### src/rtl/keymap_decoder.sv
`default_nettype none
// ============================================================================
// Module      : keymap_decoder
// Description : Decodes PS/2 set-2 scancodes (E0/F0 prefixes) into per-key
//               press pulses, held levels and a sticky last-pressed latch.
//               Optional macro KEYMAP_TYPEMATIC_EN: a repeated make of a held
//               key re-pulses (auto-repeat).
// Revision    : 1.0 - initial release
// ============================================================================
module keymap_decoder #(
  parameter int                    NUM_KEYS = 8,
  parameter logic [9*NUM_KEYS-1:0] KEYMAP   = {9'h16B, 9'h174, 9'h172, 9'h175,
                                               9'h023, 9'h021, 9'h032, 9'h01C}
) (
  input  logic                clk,
  input  logic                reset,
  input  logic                rx_done_tick,
  input  logic [7:0]          keycodeout,
  input  logic                latch_clr,
  output logic [NUM_KEYS-1:0] key_pulse,
  output logic [NUM_KEYS-1:0] key_held,
  output logic [NUM_KEYS-1:0] key_latched,
  output logic                any_pulse
);

  localparam logic [7:0] c_byte_ext   = 8'hE0;
  localparam logic [7:0] c_byte_brk   = 8'hF0;
  localparam logic [7:0] c_byte_pause = 8'hE1;

  typedef enum logic [1:0] {
    ST_IDLE    = 2'd0,
    ST_EXT     = 2'd1,
    ST_BRK     = 2'd2,
    ST_EXT_BRK = 2'd3
  } state_t;

  state_t r_state;

  logic                w_is_ext;
  logic                w_is_brk;
  logic                w_prefix;
  logic                w_pause;
  logic                w_make;
  logic                w_break;
  logic                w_hit;
  logic                w_fire;
  logic [NUM_KEYS-1:0] w_match_oh;

  // Scan from the top so the lowest matching slot is the one left standing.
  always_comb begin
    w_match_oh = '0;
    for (int k = NUM_KEYS - 1; k >= 0; k--) begin
      if (KEYMAP[9*k +: 9] == {w_is_ext, keycodeout}) begin
        w_match_oh    = '0;
        w_match_oh[k] = 1'b1;
      end
    end
  end

  always_comb begin
    w_is_ext = (r_state == ST_EXT) || (r_state == ST_EXT_BRK);
    w_is_brk = (r_state == ST_BRK) || (r_state == ST_EXT_BRK);
    w_prefix = !w_is_brk && ((keycodeout == c_byte_ext) || (keycodeout == c_byte_brk));
    w_pause  = (r_state == ST_IDLE) && (keycodeout == c_byte_pause);
    w_make   = rx_done_tick && !w_is_brk && !w_prefix && !w_pause;
    w_break  = rx_done_tick && w_is_brk;
    w_hit    = |w_match_oh;
  end

`ifdef KEYMAP_TYPEMATIC_EN
  assign w_fire = w_make && w_hit;
`else
  logic w_already;
  assign w_already = |(w_match_oh & key_held);
  assign w_fire    = w_make && w_hit && !w_already;
`endif

  always_ff @(posedge clk or negedge reset) begin
    if (!reset) begin
      r_state     <= ST_IDLE;
      key_pulse   <= '0;
      key_held    <= '0;
      key_latched <= '0;
      any_pulse   <= 1'b0;
    end else begin
      key_pulse <= w_fire ? w_match_oh : '0;
      any_pulse <= w_fire;

      if (w_fire)
        key_held <= key_held | w_match_oh;
      else if (w_break)
        key_held <= key_held & ~w_match_oh;

      // A make on the same edge as latch_clr takes priority.
      if (w_fire)
        key_latched <= w_match_oh;
      else if (latch_clr)
        key_latched <= '0;

      if (rx_done_tick) begin
        case (r_state)
          ST_IDLE: begin
            if (keycodeout == c_byte_ext)
              r_state <= ST_EXT;
            else if (keycodeout == c_byte_brk)
              r_state <= ST_BRK;
            else
              r_state <= ST_IDLE;
          end
          ST_EXT: begin
            if (keycodeout == c_byte_ext)
              r_state <= ST_EXT;
            else if (keycodeout == c_byte_brk)
              r_state <= ST_EXT_BRK;
            else
              r_state <= ST_IDLE;
          end
          default: r_state <= ST_IDLE;
        endcase
      end
    end
  end

endmodule
`default_nettype wire

### config.mk
export PLATFORM = asap7
export DESIGN_NAME = keymap_decoder
export DESIGN_NICKNAME = d
export VERILOG_FILES = /design/src/rtl/keymap_decoder.sv
export SDC_FILE = /design/constraint.sdc
export NUM_CORES = 1
export LEC_CHECK = 0
export ABC_AREA = 1
export BUFFER_PORTS_ARGS = -buffer_cell BUFx2_ASAP7_75t_R
export CAP_MARGIN = 40
export CELL_PAD_IN_SITES_DETAIL_PLACEMENT = 0
export CELL_PAD_IN_SITES_GLOBAL_PLACEMENT = 1
export CORE_AREA = 1 1 8.9 9.1
export CORNER = TC
export CTS_CLUSTER_DIAMETER = 50
export CTS_CLUSTER_SIZE = 14
export DETAILED_ROUTE_END_ITERATION = 10
export DIE_AREA = 0 0 9.9 10.1
export GPL_TIMING_DRIVEN = 0
export PLACE_DENSITY = 0.89
export SYNTH_ARGS = -nofsm -noshare
export SYNTH_HDL_FRONTEND = slang
export SYNTH_SLANG_ARGS = --single-unit
### constraint.sdc
# times in ps, capacitances in fF
create_clock -name clk -period 420 [get_ports clk]
set_input_delay 0 -clock clk [delete_from_list [all_inputs] [get_ports clk]]
set_output_delay 0 -clock clk [all_outputs]
set_load 5 [all_outputs]
==> results of run 1 <==
==> power breakdown <==
group	total [uW]	internal, uW	switching (uW)	leakage (uW)
clock	33.3	8.68	24.6	0.000307
sequential	47.5	47.4	0.0879	0.00432
combinational	21.2	5.84	15.4	0.0215
total	102	62.0	40.1	0.0261
==> path summary, 6_finish.rpt <==
check,end,slack [ps],cells after the start
hold reg to reg,key_latched[6]$_DFFE_PN0P_,55,1
setup / recovery,key_latched[3]$_DFFE_PN0P_,110,9
min in group clk,r_state[1]$_DFFE_PN0P_,2,5
hold / removal,key_pulse[2]$_DFF_PN0_,1,4
setup reg to reg,key_latched[3]$_DFFE_PN0P_,110,9
max in group asynchronous,r_state[0]$_DFFE_PN0P_,383,4
==> per-layer routing <==
| layer | wire [um] | track usage, % | share of wire [%] |
|---|---|---|---|
| M2 | 183 | 14.2 | 37 |
| M3 | 257 | 14.0 | 52 |
| M4 | 36 | 1.99 | 7.3 |
| M5 | 16 | 1.94 | 3.2 |
| M6 | 0 | 0 | 0 |
| M7 | 0 | 0 | 0 |
==> flip-flops by register name (all words and copies together) (netlist names) <==
register and cells:
any_pulse 1, r_state 2, key_held 8, key_pulse 8
key_latched 8
==> cell type report <==
class,instances,area [um^2],share of cell area (%)
Buffer,3,0.379,1.05
Tie cell,27,1.18,3.28
Sequential cell,27,10.2,28.4
Tap cell,58,1.69,4.70
Inverter,53,2.54,7.05
Multi-Input combinational cell,138,16.5,45.9
Clock inverter,1,0.0875,0.243
Timing Repair Buffer,43,3.13,8.71
Clock buffer,3,0.219,0.608
==> critical path, stage by stage, from the launching register on <==
cell and delay, ps:
DFFASRHQNx1 69, BUFx6f 27, INVx5 12, NOR3x1 20, NAND2x2 22, NOR2x2 20, AOI211x1 27, AOI21x1 43
NAND3x1 47, OAI21x1 16
==> synthesized netlist by cell type (all sizes together) <==
library cell	instances	area share (%)
INV	53	8.5
NAND2	41	13
NOR2	29	11
DFFASRHQN	27	34
NAND3	19	11
NOR3	18	9.7
OAI21	12	4.7
AO21	8	2.4
BUF	3	1.3
OR3	3	0.88
AND2	2	0.59
AND3	1	0.29
AND4	1	0.34
AO32	1	0.39
AOI211	1	0.59
AOI21	1	0.39
OR4	1	0.34
TIEHI	1	0.15
==> logic make-up after synthesis <==
kind of cell / count (synthesis) / share of synthesized area [%]
AO/OA/AOI/OAI: 23 / 8.44
AND/OR/NAND/NOR: 115 / 47.2
flip-flops: 27 / 34.4
buffers and inverters: 56 / 9.81
other: 1 / 0.147
==> metrics by stage <==
stage	instances	setup WS [ps]	hold WS, ps
2_1_floorplan	248	138	-21.2
3_3_place_gp	341	114	19.8
3_5_place_dp	341	113	20.2
4_1_cts	353	106	0.352
5_1_grt	353	93.1	0.387
6_report	353	110	1.09
==> reports/qor.yml, run 1 <==
most-common-layout-cells: "46 x BUFx2, 43 x INVx1, 34 x NAND2x1, 27 x DFFASRHQNx1, 27 x TIEHIx1"
port_buffers: 35
grt.overflow.total: 0
final_util_pct: 58.7
setup_violations: 0
drv_cap: 0
grt_max_degree: 28
wirelength_um: 494
r2r_start: "r_state[0]$_DFFE_PN0P_"
hold_buffers: 8
rsz0062_at_grt: "false"
yosysSeqAreaShare_pct: 34.4
io_pins: 37
irDropWorstVdd_v: 0.00109
p_leak_uw: 0.0261
numCtsBuffers: 3
grt_pass1_vias: 1903
drtIter0Drc: 33
final-hold-violation-count: 0
fin_nets: 308
clock-sinks: 27
cts_max_level: 1
crit_path_start: "r_state[0]$_DFFE_PN0P_"
via_count: 1935
cts_setup_buffers: 0
max-slew-margin-rel_pct: 63.0
netlist_area_um2: 29.7
nFillCells: 357
routabilityCongestion: 0.522
drv_slew: 0
outcome: "finished clean"
track_usage_pct: 6.61
clk_latency_ps: 54
place_area_um2: 35.1
yosys_warnings: 1
core_area_um2: 61.3
finalCriticalPeriod_ps: 310
min_period_over_period_pct: 73.8
timing.setup.tns_ps: 0
syn_area_per_cell_um2: 0.134
crit_arrival_ps: 362
worstMarginPinSlew_ps: 118
die_y_um: 10.1
drive_gt1_share_pct: 27.8
syn_inst: 222
ant_nets: 0
via_per_inst: 5.48
cts-root-buf: "BUFx2"
final_common_cell: "BUFx2"
drtPass1Iterations: 3
finClkSkew_ps: 6.14
ys_types: 25
fmax_mhz: 3230
worstSetupStartpointType: "register"
p_per_area_nw_per_um2: 2840
hold_class: "in2async"
rows: 29
diodes: 0
ys_ff_latch: 27
dieArea_um2: 100
start_util_pct: 48.5
final_area_um2: 36.0
required_ps: 472
syn2layout_area_growth_pct: 21.1
critPathKind: "reg2reg"
p_total_uw: 102
avgRoutedWirePerCell_um: 1.40
cts_tree: "built"
clk_pin_slew_worst_paths_ps: 51
end_kind: "register"
dp_hpwl_um: 418
drc: 0
grt_pass1_wl_um: 843
path_max_fanout: 8
dieWidth_um: 9.90
ctsResizeCount: 0
cts_buffer_depth: 2
(Power assumes the default switching activity.)
==> run 2, diff against run 1 <==
--- a/config.mk
+++ b/config.mk
@@ -10,14 +10,14 @@
 export CAP_MARGIN = 40
 export CELL_PAD_IN_SITES_DETAIL_PLACEMENT = 0
 export CELL_PAD_IN_SITES_GLOBAL_PLACEMENT = 1
-export CORE_AREA = 1 1 8.9 9.1
+export CORE_AREA = 1 1 9.3 9.5
 export CORNER = TC
 export CTS_CLUSTER_DIAMETER = 50
 export CTS_CLUSTER_SIZE = 14
 export DETAILED_ROUTE_END_ITERATION = 10
-export DIE_AREA = 0 0 9.9 10.1
+export DIE_AREA = 0 0 10.3 10.5
 export GPL_TIMING_DRIVEN = 0
-export PLACE_DENSITY = 0.89
+export PLACE_DENSITY = 0.82
 export SYNTH_ARGS = -nofsm -noshare
 export SYNTH_HDL_FRONTEND = slang
 export SYNTH_SLANG_ARGS = --single-unit
==> constraint.sdc (replaced) <==
# times in ps, capacitances in fF
create_clock -name clk -period 290 [get_ports clk]
set_input_delay 0 -clock clk [delete_from_list [all_inputs] [get_ports clk]]
set_output_delay 0 -clock clk [all_outputs]
set_load 5 [all_outputs]
==> reports/qor.yml, run 2 (synthesis results as in run 1) <==
diodes: 0  # unchanged
cts_max_level: 1  # unchanged
grt_max_degree: 28  # unchanged
p_leak_uw: 0.0313  # was 0.0261 uW
critPathKind: "reg2reg"  # unchanged
cp_num_buf_inv: 5  # was 2
reg2reg_slack_ps: -4  # was 110 ps
grt_pass1_vias: 1955  # was 1903
crit_arrival_ps: 330  # was 362 ps
routabilityCongestion: 0.537  # was 0.522
via_per_inst: 5.42  # was 5.48
numCtsBuffers: 3  # unchanged
syn2layout_area_growth_pct: 33.0  # was 21.1%
worstPathCellList: "BUFx6f -> INVx6 -> BUFx6f -> NAND2x2 -> NOR2x2 -> NAND2x2 -> BUFx3 -> NAND3x1 -> OAI21x1 -> OAI21x1 -> BUFx6f -> OAI21x1"  # was BUFx6f -> INVx5 -> NOR3x1 -> NAND2x2 -> NOR2x2 -> AOI211x1 -> AOI21x1 -> NAND3x1 -> OAI21x1
dp_hpwl_um: 420  # was 418 um
max_stage_delay_ps: 67  # was 69 ps
max-slew-margin-rel_pct: 62.6  # was 63.0%
finClkSkew_ps: 6.71  # was 6.14 ps
violations: "setup timing"
fmax_mhz: 3400  # was 3230 MHz
start_util_pct: 43.0  # was 48.5%
setup_ws_ps: -4.38  # was 110 ps
grt.overflow.total: 0  # unchanged
clock-sinks: 27  # unchanged
outcome: "finished with violations"  # was finished clean
port_buffers: 35  # unchanged
finalCriticalPeriod_ps: 294  # was 310 ps
drive_gt1_share_pct: 37.3  # was 27.8%
cts_buffer_depth: 2  # unchanged
drv_cap: 0  # unchanged
grt_pass1_wl_um: 882  # was 843 um
reg2reg_to: "key_latched[2]$_DFFE_PN0P_"  # was key_latched[3]$_DFFE_PN0P_
cts_tree: "built"  # unchanged
irDropWorstVdd_v: 0.00154  # was 0.00109 V
setup_violations: 15  # was 0
end_kind: "register"  # unchanged
worstSetupStartpointType: "register"  # unchanged
final_common_cell: "BUFx2"  # unchanged
avgRoutedWirePerCell_um: 1.43  # was 1.40 um
hold_class: "in2async"  # unchanged
clk_pin_slew_worst_paths_ps: 48  # was 51 ps
wirelength_um: 533  # was 494 um
most-common-layout-cells: "46 x BUFx2, 41 x INVx1, 33 x NAND2x1, 27 x DFFASRHQNx1, 27 x TIEHIx1"  # was 46 x BUFx2, 43 x INVx1, 34 x NAND2x1, 27 x DFFASRHQNx1, 27 x TIEHIx1
final-hold-violation-count: 0  # unchanged
drtIter0Drc: 10  # was 33
worstMarginPinSlew_ps: 120  # was 118 ps
p_per_area_nw_per_um2: 3820  # was 2840 nW/um^2
r2r_start: "r_state[0]$_DFFE_PN0P_"  # unchanged
drtPass1Iterations: 2  # was 3
timing.setup.tns_ps: -39.3  # was 0 ps
fin_nets: 324  # was 308
dpl_worst_slack_ps: -21.1  # was 113 ps
top_regs: "key_held: 8 flops, key_latched: 8 flops, key_pulse: 8 flops"  # unchanged
reg2reg_depth: 12  # was 9
track_usage_pct: 6.30  # was 6.61%
whs_ps: 1.00  # was 1.09 ps
crit_slowest_cell: "DFFASRHQNx1"  # unchanged
core_area_um2: 69.2  # was 61.3 um^2
die_y_um: 10.5  # was 10.1 um
dieWidth_um: 10.3  # was 9.90 um
io_pins: 37  # unchanged
path_max_fanout: 7  # was 8
crit_path_start: "r_state[0]$_DFFE_PN0P_"  # unchanged
via_count: 2023  # was 1935
final_util_pct: 57.2  # was 58.7%
required_ps: 325  # was 472 ps
drv_slew: 0  # unchanged
min_period_over_period_pct: 102  # was 73.8%
ant_nets: 0  # unchanged
dieArea_um2: 108  # was 100 um^2
crit_family: "buffers and inverters"  # was simple AND/OR/NAND/NOR gates
clk_latency_ps: 54  # about the same
rows: 31  # was 29
rsz0062_at_grt: "true"  # was false
cts-root-buf: "BUFx2"  # unchanged
drc: 0  # unchanged
[run 2: repair_timing]
item,CTS,global route
endpoints found under the setup margin,25,25
resized for setup,13,7
endpoints found under the hold margin,37,0
setup buffers,13,2
hold buffers,8,0
pin swaps,15,6
gates cloned,1,0
[run 2: layout make-up]
class	count	area (um^2)
well taps	62	1.81
repair buffers	58	4.74
clock inverters	1	0.0875
inverters	53	2.58
multi-input cells	139	18.3
tie cells	27	1.18
clock buffers	3	0.219
plain buffers	3	0.379
fillers	377	29.6
flip-flops and latches	27	10.2
[run 2: worst register-to-register path: stages, from the launching register on]
cell	delay [ps]
DFFASRHQNx1	67
BUFx6f	25
INVx6	13
BUFx6f	19
NAND2x2	13
NOR2x2	18
NAND2x2	18
BUFx3	22
NAND3x1	11
OAI21x1	15
OAI21x1	15
BUFx6f	24
OAI21x1	16
[run 2: layer usage]
metal	vias up	track usage (%)	wire (um)
M7	-	0	0
M3	86	13.5	280
M1	822	-	-
M2	1093	13.5	196
M5	0	1.79	17
M4	22	1.65	38
M6	0	0	0
[run 2: worst max path at each step]
stage	end	slack, ps	cells after the start
floorplan	key_latched[0]$_DFFE_PN0P_	8	10
global placement	key_latched[7]$_DFFE_PN0P_	-18	9
detailed placement	key_latched[7]$_DFFE_PN0P_	-21	9
CTS	key_latched[2]$_DFFE_PN0P_	-5	12
global route	key_held[2]$_DFFE_PN0P_	-18	12
finish	key_latched[2]$_DFFE_PN0P_	-4	12
[run 2: report_power, final]
part	switching [uW]	internal, uW	total, uW	leakage [uW]
clock network	35.8	12.6	48.4	0.000307
logic	23.9	9.96	33.9	0.0267
registers	0.129	68.7	68.9	0.00432
[run 2: metrics by stage]
stage	total power, uW	std cells	cell area [um^2]
after CTS	152	371	38.6
after global placement	101	345	35.2
after floorplan	92.2	248	30.9
after global routing	156	373	39.5
after detailed placement	101	345	35.2
final	151	373	39.5
==> run 3, diff against run 2 <==
==> config.mk (replaced) <==
export PLATFORM = asap7
export DESIGN_NAME = keymap_decoder
export DESIGN_NICKNAME = d
export VERILOG_FILES = /design/src/rtl/keymap_decoder.sv
export SDC_FILE = /design/constraint.sdc
export NUM_CORES = 1
export LEC_CHECK = 0
export ABC_AREA = 0
export BUFFER_PORTS_ARGS = -buffer_cell BUFx2_ASAP7_75t_R
export CAP_MARGIN = 40
export CELL_PAD_IN_SITES_DETAIL_PLACEMENT = 0
export CELL_PAD_IN_SITES_GLOBAL_PLACEMENT = 1
export CORE_AREA = 1 1 8.5 8.7
export CORNER = TC
export CTS_CLUSTER_DIAMETER = 50
export CTS_CLUSTER_SIZE = 14
export DETAILED_ROUTE_END_ITERATION = 10
export DIE_AREA = 0 0 9.5 9.7
export GPL_TIMING_DRIVEN = 0
export PLACE_DENSITY_LB_ADDON = 0.1
export SYNTH_ARGS = -nofsm -noshare
export SYNTH_HDL_FRONTEND = slang
export SYNTH_SLANG_ARGS = --single-unit
==> reports/qor.yml, run 3 <==
clock-sinks: 27  # unchanged
fin_nets: 275  # was 324
final_common_cell: "BUFx2"  # unchanged
drive_gt1_share_pct: 41.2  # was 37.3%
grt_pass1_wl_um: 772  # was 882 um
fmax_mhz: 3440  # was 3400 MHz
rows: 28  # was 31
p_per_area_nw_per_um2: 4520  # was 3820 nW/um^2
cts_buffer_depth: 2  # unchanged
crit_arrival_ps: 325  # was 330 ps
m4_wirelength_um: 36  # was 38 um
irDropWorstVdd_v: 0.00141  # was 0.00154 V
io_pins: 37  # unchanged
yosysSeqAreaShare_pct: 43.2  # was 34.4%
via_count: 1806  # was 2023
worstSetupStartpointType: "register"  # unchanged
finalCriticalPeriod_ps: 291  # was 294 ps
final-hold-violation-count: 0  # unchanged
yosys.area.top_type: "DFFASRHQNx1"  # unchanged
drc: 0  # unchanged
synth_ff_type: "DFFASRHQNx1"  # unchanged
synth_common_cells: "38 x INVx1, 27 x DFFASRHQNx1, 11 x NOR2x1"  # was 43 x INVx1, 34 x NAND2x1, 27 x DFFASRHQNx1
nFillCells: 314  # was 377
multi_input_area_um2: 10.7  # was 18.3 um^2
worstPathCellList: "BUFx3 -> INVx1 -> OR3x2 -> AO21x1 -> AND5x2 -> BUFx12f -> AND3x2 -> AO21x1"  # was BUFx6f -> INVx6 -> BUFx6f -> NAND2x2 -> NOR2x2 -> NAND2x2 -> BUFx3 -> NAND3x1 -> OAI21x1 -> OAI21x1 -> BUFx6f -> OAI21x1
max-slew-margin-rel_pct: 62.0  # was 62.6%
whs_ps: 2.29  # was 1.00 ps
hold_class: "in2reg"  # was in2async
dieWidth_um: 9.50  # was 10.3 um
grt_pass1_vias: 1774  # was 1955
netlist.area_leader.share_pct: 43.2  # was 34.4%
final-seq-area_um2: 10.2  # unchanged
min_period_over_period_pct: 100  # was 102%
setup_ws_ps: -1.01  # was -4.38 ps
required_ps: 324  # was 325 ps
yosys_warnings: 1  # unchanged
drv_slew: 0  # unchanged
dieArea_um2: 92.2  # was 108 um^2
synth.area.top_cells: "DFFASRHQNx1 43%, INVx1 7.0%, NOR2x1 4.1%"  # was DFFASRHQNx1 34%, NAND2x1 10%, NAND3x1 9.7%
final_util_pct: 56.2  # was 57.2%
drtPass1Iterations: 2  # unchanged
ys_ff_latch: 27  # unchanged
core_area_um2: 56.3  # was 69.2 um^2
syn_area_per_cell_um2: 0.138  # was 0.134 um^2
synthArstFlopShare_pct: 100  # unchanged
max_stage_delay_ps: 70  # was 67 ps
outcome: "finished with violations"  # unchanged
netlist_area_um2: 23.7  # was 29.7 um^2
cpMostUsedCell: "AO21x1"
clk_pin_slew_worst_paths_ps: 43  # was 48 ps
yosysMostFrequentCell: "INVx1"  # unchanged
drv_cap: 0  # unchanged
start_util_pct: 42.1  # was 43.0%
avgRoutedWirePerCell_um: 1.45  # was 1.43 um
cts-root-buf: "BUFx2"  # unchanged
finClkSkew_ps: 5.47  # was 6.71 ps
cts_tree: "built"  # unchanged
worstMarginPinSlew_ps: 122  # was 120 ps
drtIter0Drc: 22  # was 10
grt_max_degree: 28  # unchanged
wl_m2_um: 161  # was 196 um
numCtsBuffers: 3  # unchanged
clk_latency_ps: 50  # was 54 ps
ys_types: 38  # was 25
syn_inst: 172  # was 222
cp_num_buf_inv: 3  # was 5
via_per_inst: 5.68  # was 5.42
crit_slowest_cell: "DFFASRHQNx1"  # unchanged
wirelength_um: 461  # was 533 um
most-common-layout-cells: "51 x BUFx2, 38 x INVx1, 27 x DFFASRHQNx1, 27 x TIEHIx1, 13 x BUFx3"  # was 46 x BUFx2, 41 x INVx1, 33 x NAND2x1, 27 x DFFASRHQNx1, 27 x TIEHIx1
diodes: 0  # unchanged
track_usage_pct: 6.41  # was 6.30%
critPathKind: "reg2reg"  # unchanged
routabilityCongestion: 0.507  # was 0.537
end_kind: "register"  # unchanged
top_regs: "key_held: 8 flops, key_latched: 8 flops, key_pulse: 8 flops"  # unchanged
ant_nets: 0  # unchanged
p_leak_uw: 0.0258  # was 0.0313 uW
syn2layout_area_growth_pct: 33.7  # was 33.0%
crit_family: "simple AND/OR/NAND/NOR gates"  # was buffers and inverters
rsz0062_at_grt: "true"  # unchanged
dp_hpwl_um: 356  # was 420 um
cts_max_level: 1  # unchanged
violations: "setup timing"  # unchanged
setup_violations: 5  # was 15
port_buffers: 31  # was 35
wl_m3_um: 243  # was 280 um
grt.overflow.total: 0  # unchanged
die_y_um: 9.70  # was 10.5 um
path_max_fanout: 5  # was 7
run 3: cell count changes in the layout (fill, tap and decap cells not counted), sizes merged, moves of 12 or more:
cell,before,now
NOR3,18,1
INV,54,39
OAI21,12,0
NAND3,19,2
NAND2,42,11
NOR2,29,11
run 3: worst reg2reg max path, delay by kind of cell, from the launching register on:
family / cells / stage delay (ps)
compound gates: 2 / 42
simple gates: 3 / 102
buf+inv: 3 / 61
flops: 1 / 70
run 3: report_power, final:
| group | internal [uW] | switching (uW) | total [uW] |
|---|---|---|---|
| Clock | 14.2 | 30.8 | 45.0 |
| Sequential | 64.5 | 0.205 | 64.7 |
| Combinational | 14.6 | 19.0 | 33.6 |
run 3: worst paths after layout:
kind	startpoint	end	slack (ps)	depth (start not counted)
setup / recovery	r_state[0]$_DFFE_PN0P_	key_held[0]$_DFFE_PN0P_	-1	8
hold / removal	rx_done_tick	r_state[1]$_DFFE_PN0P_	2	5
setup reg to reg	r_state[0]$_DFFE_PN0P_	key_held[0]$_DFFE_PN0P_	-1	8
hold reg to reg	key_latched[0]$_DFFE_PN0P_	key_latched[0]$_DFFE_PN0P_	56	1
max in group asynchronous	reset	key_held[2]$_DFFE_PN0P_	251	4
min in group asynchronous	reset	r_state[1]$_DFFE_PN0P_	6	4
run 3: stage by stage:
stage	setup WS, ps	std cells	total power [uW]	setup TNS [ps]	cell area [um^2]
after detailed placement	-8.43	285	93.4	-100	28.7
after floorplan	9.48	198	86.8	0	24.8
final	-1.01	318	143	-2.30	31.7
after global placement	-5.76	285	93.0	-70.8	28.7
after global routing	-7.29	318	149	-68.5	31.7
after CTS	-0.507	315	144	-0.507	31.4
run 3: repair_timing:
| action | 4_1_cts | 5_1_grt |
|---|---|---|
| endpoints found under the hold margin | 39 | 0 |
| setup buffers | 9 | 3 |
| hold buffers | 15 | 0 |
| pin swaps | 11 | 5 |
| setup endpoints to repair | 14 | 16 |
| cloned | 2 | 0 |
| resized for setup | 3 | 1 |
run 3: per-layer routing:
metal / up-vias / part of all wire [%] / GRT usage, %
M7: - / 0 / 0
M6: 0 / 0 / 0
M5: 0 / 4.1 / 2.47
M4: 22 / 7.8 / 1.71
M3: 88 / 53 / 13.7
M2: 978 / 35 / 13.1
M1: 718 / - / -
run 3: logic make-up (layout without fill, tap and decap cells):
| logic type | count (synthesis) | after routing | synth area share, % |
|---|---|---|---|
| AOI/OAI and AO/OA | 31 | 31 | 15.1 |
| DFF | 27 | 27 | 43.2 |
| other | 1 | 27 | 0.185 |
| and+or+nand+nor | 65 | 65 | 29.3 |
| buffers and inverters | 48 | 112 | 12.2 |
run 3: area by class of cell:
cell class	instances	share of cell area [%]
plain buffers	9	3.73
clock buffers	4	0.920
inverters	39	5.43
multi-input cells	96	33.6
flip-flops and latches	27	32.3
well taps	56	5.15
tie cells	27	3.73
repair buffers	60	15.1
